==> config.mk <==
export PLATFORM = ihp-sg13g2
export DESIGN_NAME = frame_ram_writer
export DESIGN_NICKNAME = d
export VERILOG_FILES = /design/src/rtl/frame_ram_writer.sv
export SDC_FILE = /design/constraint.sdc
export NUM_CORES = 1
export LEC_CHECK = 0
export CORE_ASPECT_RATIO = 0.8
export CORE_MARGIN = 35
export CORE_UTILIZATION = 55
export DETAILED_ROUTE_END_ITERATION = 10
export DONT_BUFFER_PORTS = 1
export PLACE_DENSITY_LB_ADDON = 0.1
export SLEW_MARGIN = 10
export SYNTH_ARGS = -nofsm -noshare
export SYNTH_HDL_FRONTEND = slang
export SYNTH_SLANG_ARGS = --single-unit
==> constraint.sdc <==
create_clock -name clk -period 3 [get_ports clk]
set_clock_uncertainty 0.15 [all_clocks]
set_input_delay 0.75 -clock clk [delete_from_list [all_inputs] [get_ports clk]]
set_output_delay 0.75 -clock clk [all_outputs]
set_load 0.01 [all_outputs]
==> src/rtl/frame_ram_writer.sv <==
// Write side of the grayscale frame RAM: stores a raster pixel stream (or a constant fill) one pixel per 32-bit word.
// Optional constant-fill (CLEAR) support is enabled by defining FRAME_RAM_WRITER_CLEAR_EN.
module frame_ram_writer #(
    parameter int          IMG_W     = 256,
    parameter int          IMG_H     = 256,
    parameter int          ADDR_W    = 17,
    parameter logic [7:0]  CLEAR_VAL = 8'hFF
) (
    input  logic              clk,
    input  logic              rst,
    input  logic              start,
    input  logic              clear,
    input  logic [7:0]        pix_data,
    input  logic              pix_valid,
    input  logic              pix_last,
    output logic              pix_ready,
    output logic [ADDR_W-1:0] wraddress,
    output logic [31:0]       data,
    output logic              wren,
    output logic              busy,
    output logic              frame_done,
    output logic              err_len
);

    localparam int                N_PIX    = IMG_W * IMG_H;
    localparam logic [ADDR_W-1:0] LAST_IDX = ADDR_W'(N_PIX - 1);
    localparam logic [ADDR_W-1:0] ADDR_ONE = {{(ADDR_W-1){1'b0}}, 1'b1};
    localparam logic [ADDR_W-1:0] ADDR_ZERO = {ADDR_W{1'b0}};

    typedef enum logic [1:0] {
        ST_IDLE  = 2'd0,
        ST_LOAD  = 2'd1,
        ST_CLEAR = 2'd2,
        ST_DONE  = 2'd3
    } state_t;

    state_t              state_r;
    state_t              state_s;
    logic [ADDR_W-1:0]   cnt_r;
    logic [ADDR_W-1:0]   cnt_s;
    logic                wr_s;
    logic [ADDR_W-1:0]   addr_s;
    logic [31:0]         data_s;
    logic                err_s;
    logic                xfer_s;

    logic                pix_ready_r;
    logic [ADDR_W-1:0]   wraddress_r;
    logic [31:0]         data_r;
    logic                wren_r;
    logic                busy_r;
    logic                frame_done_r;
    logic                err_len_r;

`ifndef FRAME_RAM_WRITER_CLEAR_EN
    logic                unused_clear_s;
    assign unused_clear_s = ^{clear, CLEAR_VAL};
`endif

    // Next-state, counter and write-port decode; the write registered here appears on the RAM port next cycle.
    always_comb begin
        state_s = state_r;
        cnt_s   = cnt_r;
        wr_s    = 1'b0;
        addr_s  = wraddress_r;
        data_s  = data_r;
        err_s   = err_len_r;
        xfer_s  = pix_valid & pix_ready_r;

        case (state_r)
            ST_IDLE: begin
`ifdef FRAME_RAM_WRITER_CLEAR_EN
                // The address-0 fill word is issued on the same edge that samples clear.
                if (clear) begin
                    wr_s   = 1'b1;
                    addr_s = ADDR_ZERO;
                    data_s = {24'h000000, CLEAR_VAL};
                    cnt_s  = ADDR_ONE;
                    if (LAST_IDX == ADDR_ZERO) begin
                        state_s = ST_DONE;
                    end else begin
                        state_s = ST_CLEAR;
                    end
                end else if (start) begin
                    state_s = ST_LOAD;
                    cnt_s   = ADDR_ZERO;
                    err_s   = 1'b0;
                end else begin
                    state_s = ST_IDLE;
                end
`else
                if (start) begin
                    state_s = ST_LOAD;
                    cnt_s   = ADDR_ZERO;
                    err_s   = 1'b0;
                end else begin
                    state_s = ST_IDLE;
                end
`endif
            end
            ST_LOAD: begin
                if (xfer_s) begin
                    wr_s   = 1'b1;
                    addr_s = cnt_r;
                    data_s = {24'h000000, pix_data};
                    cnt_s  = cnt_r + ADDR_ONE;
                    if (cnt_r == LAST_IDX) begin
                        state_s = ST_DONE;
                        err_s   = err_len_r | ~pix_last;
                    end else if (pix_last) begin
                        state_s = ST_DONE;
                        err_s   = 1'b1;
                    end else begin
                        state_s = ST_LOAD;
                    end
                end else begin
                    state_s = ST_LOAD;
                end
            end
`ifdef FRAME_RAM_WRITER_CLEAR_EN
            ST_CLEAR: begin
                wr_s   = 1'b1;
                addr_s = cnt_r;
                data_s = {24'h000000, CLEAR_VAL};
                cnt_s  = cnt_r + ADDR_ONE;
                if (cnt_r == LAST_IDX) begin
                    state_s = ST_DONE;
                end else begin
                    state_s = ST_CLEAR;
                end
            end
`endif
            ST_DONE: begin
                state_s = ST_IDLE;
            end
            default: begin
                state_s = ST_IDLE;
            end
        endcase
    end

    // State and output registers; status outputs are decoded from the next state so they align with the write.
    always_ff @(posedge clk) begin
        if (rst) begin
            state_r      <= ST_IDLE;
            cnt_r        <= ADDR_ZERO;
            pix_ready_r  <= 1'b0;
            wraddress_r  <= ADDR_ZERO;
            data_r       <= 32'h0000_0000;
            wren_r       <= 1'b0;
            busy_r       <= 1'b0;
            frame_done_r <= 1'b0;
            err_len_r    <= 1'b0;
        end else begin
            state_r      <= state_s;
            cnt_r        <= cnt_s;
            pix_ready_r  <= (state_s == ST_LOAD);
            wraddress_r  <= addr_s;
            data_r       <= data_s;
            wren_r       <= wr_s;
            busy_r       <= (state_s != ST_IDLE);
            frame_done_r <= (state_s == ST_DONE);
            err_len_r    <= err_s;
        end
    end

    assign pix_ready  = pix_ready_r;
    assign wraddress  = wraddress_r;
    assign data       = data_r;
    assign wren       = wren_r;
    assign busy       = busy_r;
    assign frame_done = frame_done_r;
    assign err_len    = err_len_r;

endmodule

==> summary.txt, run 1 <==
mux share of post-synthesis cell area: 0.00823
Hold Buf Count CTS: 0
status: completed
Compound-Gate Fraction of Synth Area: 0.143
H-tree Lvls: 3
worst slew pin tran: 557 ps
register area: 0.00230 mm²
clock root buffer: buf_4
Logic pwr share: 0.038
IO Count: 68
Final ANT Viol Nets: 0
via-per-instance ratio: 5.60
warnings from Yosys: 1
WL/cell: 25.5 µm
CTS sink cnt: 47
first-pass GRT wire length: 12600 µm
Post-Syn Area: 0.00441 mm²
total setup buffers inserted after CTS: 0
simple-gate share of the synthesized area: 0.233
Die H: 150 µm
leak pwr: 186 nW
Num CTS Buffers: 9
pin count of the biggest net entering global routing: 47
Fin. Hold Viols: 0
period utilisation layout: 0.557
fin util: 0.637
total grt overflow: 0
Psw: 0.000165 W
worst hold path type: reg -> reg
Internal: 0.000972 W
Metal3 wire len: 4070 µm
sequential fraction of the synthesis area: 0.522
max cap viols: 0
Clk pin slew, worst setup/hold paths: 40 ps
CP max FO: 7
XOR/XNOR share of the synthesized area: 0
# fillers: 393
crit path time final: 1670 ps
routability congestion estimate: 0.519
worst path arrival time: 1620 ps
n_diodes: 0
synthesized flop and latch total: 47
total number of vias: 1872
Port-buffer cells: 0
crit path launch type: input pin
Final Max Slew Viols: 0
minimum hold slack: 172 ps
post_cts resized: 0
TritonRoute pass-1 iters: 4
Cell Rows: 20
post-route cell area: 0.00481 mm²
sequential power share: 0.752
setup_tns: 0 ps
Slew HR: 0.778
cell count after synthesis: 282
switching part of the total power: 0.145
VDD IR max: 1.69 mV
GRT Overall Usage: 0.0448
Final setup viols: 0
crit path kind: in -> reg
core area: 0.00755 mm²
Initial Util: 0.584
maximum clock rate: 599 MHz
RSZ-0062 raised after global routing: no
Metal4 wire len: 71 µm
share of cells above drive strength 1: 0.0389
DRC Markers: 0
Iteration-0 DRC Markers: 96
multi-input logic area: 0.00169 mm²
largest family of logic cells by synthesized area: simple AND/OR/NAND/NOR gates
CTS tree: done
Critical Path Sink Type: register
Skew-Pair Late Insertion Delay: 240 ps
Clk network pwr share: 0.210
setup slack after layout: 1330 ps
Hold Path Stages: 2
die extent in x: 170 µm
setup slack at placement: 1110 ps
Clock Tree Buf Depth: 2
cell count of the worst reg-to-reg path: 6
Power Density: 236 mW/mm²
Metal2 WL: 4380 µm
Critical Path RT: 2950 ps
Netlist cell types: 30
die area: 0.0255 mm²
antenna violations before repair: 0
well tap count: 0
HPWL after detailed placement: 6770 µm
max-fanout violation count: 0
vias in the first global route: 1898
Avg Cell Area, Syn: 15.6 µm²
DP Area: 0.00467 mm²
Layout area overhead: 9.09%
fin nets: 349
DRT Wirelength: 8520 µm
[metal layers]
layer   global-route usage  part of all wire
Metal5                   0                 0
Metal4                   0            0.0083
Metal3              0.0779              0.48
Metal2               0.104              0.51
[through the flow]
stage,cells,power (W)
final,334,0.00114
after global routing,334,0.00117
after CTS,334,0.00114
after global placement,324,0.000906
after detailed placement,324,0.000906
after floorplan,351,0.000909
[power groups by stage]
stage,logic (W),clock network (W),registers (W)
6_report,0.0000428,0.000239,0.000856
5_1_grt,0.0000492,0.000265,0.000855
4_1_cts,0.0000390,0.000247,0.000856
3_5_place_dp,0.0000388,0,0.000867
3_3_place_gp,0.0000387,0,0.000867
2_1_floorplan,0.0000437,0,0.000865
[kinds of logic (layout without fill, tap and decap cells)]
family,after synthesis,count (layout)
simple gates,116,116
compound gates,63,63
buf+inv,52,35
flops,47,47
other cells,2,71
mux,2,2
[placed cells by master, fill, tap and decap left out, types with 4 or more instances in the layout]
cell type	instances
a221oi_1	4
nor4_1	5
nand3_1	6
nor2_1	8
and2_1	6
dfrbpq_1	47
o21ai_1	10
tielo	24
inv_1	12
buf_1	14
nand2_1	59
tiehi	47
a21o_1	9
nand4_1	11
buf_4	9
nand3b_1	4
a21oi_1	38
[sequential cells by signal, indices dropped and copies added, names as in the netlist]
name       count
wraddress     17
pix_ready      1
data           8
cnt_r         17
err_len        1
busy           1
state_r        1
wren           1
[worst max-delay path: stages]
cell	delay, ps
nand2_1	110
nor2_1	210
buf_1	190
buf_1	190
nand2_1	90
a21oi_1	90
[area by class of cell]
class / instances / share of cell area
tie: 71 / 0.107
inverter: 11 / 0.0124
multi-input combinational: 181 / 0.352
clock inverter: 1 / 0.00113
timing repair buffer: 14 / 0.0211
clock buffer: 9 / 0.0272
sequential: 47 / 0.479
[worst paths after layout]
| check | to | start | slack [ps] |
|---|---|---|---|
| worst max-delay path | wraddress[12]$_SDFFE_PP0P_ | pix_valid | 1330 |
| worst min-delay path | wraddress[11]$_SDFFE_PP0P_ | cnt_r[11]$_SDFFE_PP0P_ | 170 |
| worst max register to register | wraddress[12]$_SDFFE_PP0P_ | busy$_SDFF_PP0_ | 1440 |
| worst min register to register | wraddress[11]$_SDFFE_PP0P_ | cnt_r[11]$_SDFFE_PP0P_ | 170 |
[synth_stat cells]
cell type	n	share of area
o21ai_1	10	0.021
inv_1	11	0.014
and2_1	6	0.012
nor3_1	3	0.0062
or4_2	1	0.0037
a21o_1	9	0.026
and4_2	1	0.0037
nor2b_2	1	0.0029
dfrbpq_1	47	0.52
nor4_1	5	0.012
nand4_1	11	0.027
tiehi	1	0.0016
and4_1	3	0.0099
buf_8	2	0.011
nor3_2	1	0.0037
or4_1	1	0.0033
a21oi_1	38	0.078
a221oi_1	4	0.013
and3_1	2	0.0058
tielo	1	0.0016
nand3b_1	4	0.012
buf_2	4	0.0082
a22oi_1	2	0.0049
nand2b_1	3	0.0062
mux2_1	2	0.0082
nand2_1	59	0.097
nand3_1	6	0.012
nor2_1	8	0.013
nor2b_1	1	0.0021
buf_1	35	0.058
Note: power is estimated with default switching activity, not from simulation.
==> run 2, diff against run 1 <==
Clock period 3 ns to 1.6 ns, I/O delays scaled along.
==> summary.txt, run 2 (synthesis results as in run 1) <==
setup slack at placement: 159 ps (was 1110 ps)
crit path time final: 1440 ps
first-pass GRT wire length: 13400 µm (was 12600 µm)
via-per-instance ratio: 5.54 (was 5.60)
Port-buffer cells: 0 (unchanged)
maximum clock rate: 697 MHz
max cap viols: 0 (unchanged)
worst path arrival time: 1400 ps (was 1620 ps)
most frequent cells in the layout: nand2_1 (59), dfrbpq_1 (47), tiehi (47) (unchanged)
Fin. Hold Viols: 0 (unchanged)
total setup buffers inserted after CTS: 0 (unchanged)
share of cells above drive strength 1: 0.0466 (was 0.0389)
register-to-register path setup slack: 160 ps (was 1440 ps)
total power: 0.00214 W (was 0.00114 W)
total number of vias: 1899 (was 1872)
Power Density: 438 mW/mm² (was 236 mW/mm²)
TritonRoute pass-1 iters: 4 (unchanged)
Cell Rows: 20 (unchanged)
pin count of the biggest net entering global routing: 47 (unchanged)
Critical Path RT: 1560 ps (was 2950 ps)
crit path kind: reg -> reg (was in -> reg)
Die H: 150 µm (unchanged)
CTS sink cnt: 47 (unchanged)
critical-path cell list: and4_1 -> buf_1 -> nand4_1 -> or4_1 -> nand3_1 (was nand2_1 -> nor2_1 -> buf_1 -> buf_1 -> nand2_1 -> a21oi_1)
core area: 0.00755 mm² (unchanged)
Worst R2R End: cnt_r[15]$_SDFFE_PP0P_ (was wraddress[12]$_SDFFE_PP0P_)
RSZ-0062 raised after global routing: no (unchanged)
Hold EP: data[0]$_SDFFE_PP0P_ (was wraddress[11]$_SDFFE_PP0P_)
CTS tree: done (unchanged)
total grt overflow: 0 (unchanged)
fin nets: 358 (was 349)
clock root buffer: buf_4 (unchanged)
crit path launch type: register (was input pin)
routability congestion estimate: 0.520 (was 0.519)
Clk pin slew, worst setup/hold paths: 50 ps (was 40 ps)
cell count of the worst reg-to-reg path: 5 (was 6)
Num CTS Buffers: 9 (unchanged)
Final ANT Viol Nets: 0 (unchanged)
Final setup viols: 0 (unchanged)
most common cell after layout, fill and taps aside: nand2_1 (unchanged)
Hold Buf Count CTS: 0 (unchanged)
die extent in x: 170 µm (unchanged)
leak pwr: 178 nW (was 186 nW)
Initial Util: 0.584 (unchanged)
Clock Tree Buf Depth: 2 (unchanged)
n_diodes: 0 (unchanged)
post_cts resized: 0 (unchanged)
antenna violations before repair: 0 (unchanged)
Skew-Pair Late Insertion Delay: 230 ps (was 240 ps)
max-fanout violation count: 0 (unchanged)
status: completed (unchanged)
DRT Wirelength: 8880 µm (was 8520 µm)
setup slack after layout: 164 ps (was 1330 ps)
period utilisation layout: 0.897
post-route cell area: 0.00488 mm² (was 0.00481 mm²)
VDD IR max: 5.26 mV (was 1.69 mV)
vias in the first global route: 2006 (was 1898)
r2r startpoint: cnt_r[4]$_SDFFE_PP0P_ (was busy$_SDFF_PP0_)
DP Area: 0.00474 mm² (was 0.00467 mm²)
Layout area overhead: 10.7% (was 9.09%)
Hold Path Origin: rst (was cnt_r[11]$_SDFFE_PP0P_)
worst slew pin tran: 266 ps (was 557 ps)
critical path's slowest cell: dfrbpq_1 (was nor2_1)
H-tree Lvls: 3 (unchanged)
max incr delay on CP: 280 ps (was 210 ps)
well tap count: 0 (unchanged)
setup_tns: 0 ps (unchanged)
HPWL after detailed placement: 7150 µm (was 6770 µm)
Iteration-0 DRC Markers: 56 (was 96)
Hold Path Stages: 1 (was 2)
GRT Overall Usage: 0.0474 (was 0.0448)
WL/cell: 25.9 µm (was 25.5 µm)
die area: 0.0255 mm² (unchanged)
IO Count: 68 (unchanged)
Slew HR: 0.894 (was 0.778)
worst hold path type: in -> reg (was reg -> reg)
DRC Markers: 0 (unchanged)
Critical Path Sink Type: register (unchanged)
CP max FO: 8 (was 7)
Final Max Slew Viols: 0 (unchanged)
-- run 2: power breakdown --
| group | switching (W) | total [W] | internal [W] |
|---|---|---|---|
| logic | 0.0000667 | 0.0000880 | 0.0000212 |
| registers | 0.00000641 | 0.00160 | 0.00160 |
| clock network | 0.000242 | 0.000450 | 0.000208 |
| total | 0.000315 | 0.00214 | 0.00182 |
-- run 2: how the worst max path moves through the flow --
| stage | from | to | slack (ps) | depth (start not counted) |
|---|---|---|---|---|
| 2_1_floorplan | pix_valid | cnt_r[1]$_SDFFE_PP0P_ | 330 | 6 |
| 3_3_place_gp | pix_valid | wraddress[14]$_SDFFE_PP0P_ | 210 | 6 |
| 4_1_cts | cnt_r[4]$_SDFFE_PP0P_ | cnt_r[15]$_SDFFE_PP0P_ | 170 | 5 |
| 6_report | cnt_r[4]$_SDFFE_PP0P_ | cnt_r[15]$_SDFFE_PP0P_ | 160 | 5 |
| 5_1_grt | cnt_r[4]$_SDFFE_PP0P_ | cnt_r[15]$_SDFFE_PP0P_ | 80 | 5 |
| 3_5_place_dp | pix_valid | wraddress[12]$_SDFFE_PP0P_ | 160 | 6 |
-- run 2: routing by layer --
layer	GRT usage	wire length [µm]	share of wire	vias up
Metal5	0	0	0	-
Metal2	0.111	4590	0.52	832
Metal1	-	-	-	1034
Metal3	0.0819	4180	0.47	33
Metal4	0	110	0.012	0
-- run 2: stage by stage --
stage                     std cells  hold slack (ps)  utilization
final                           343             69.9        0.647
after global routing            343             63.8        0.647
after CTS                       343             73.7        0.647
after detailed placement        333              158        0.629
after global placement          333              155        0.629
after floorplan                 351              139            -
-- run 2: area by class of cell --
class,count,area [µm²]
fillers,408,2670
flip-flops and latches,47,2300
multi-input cells,181,1690
tie cells,71,515
repair buffers,23,172
clock buffers,9,131
inverters,11,59.9
clock inverters,1,5.44
-- run 2: critical path: cells and delay by family (launching register included) --
kind                   cells  cell delay, ps
DFF                        1             280
and+or+nand+nor            4             720
buffers and inverters      1             180
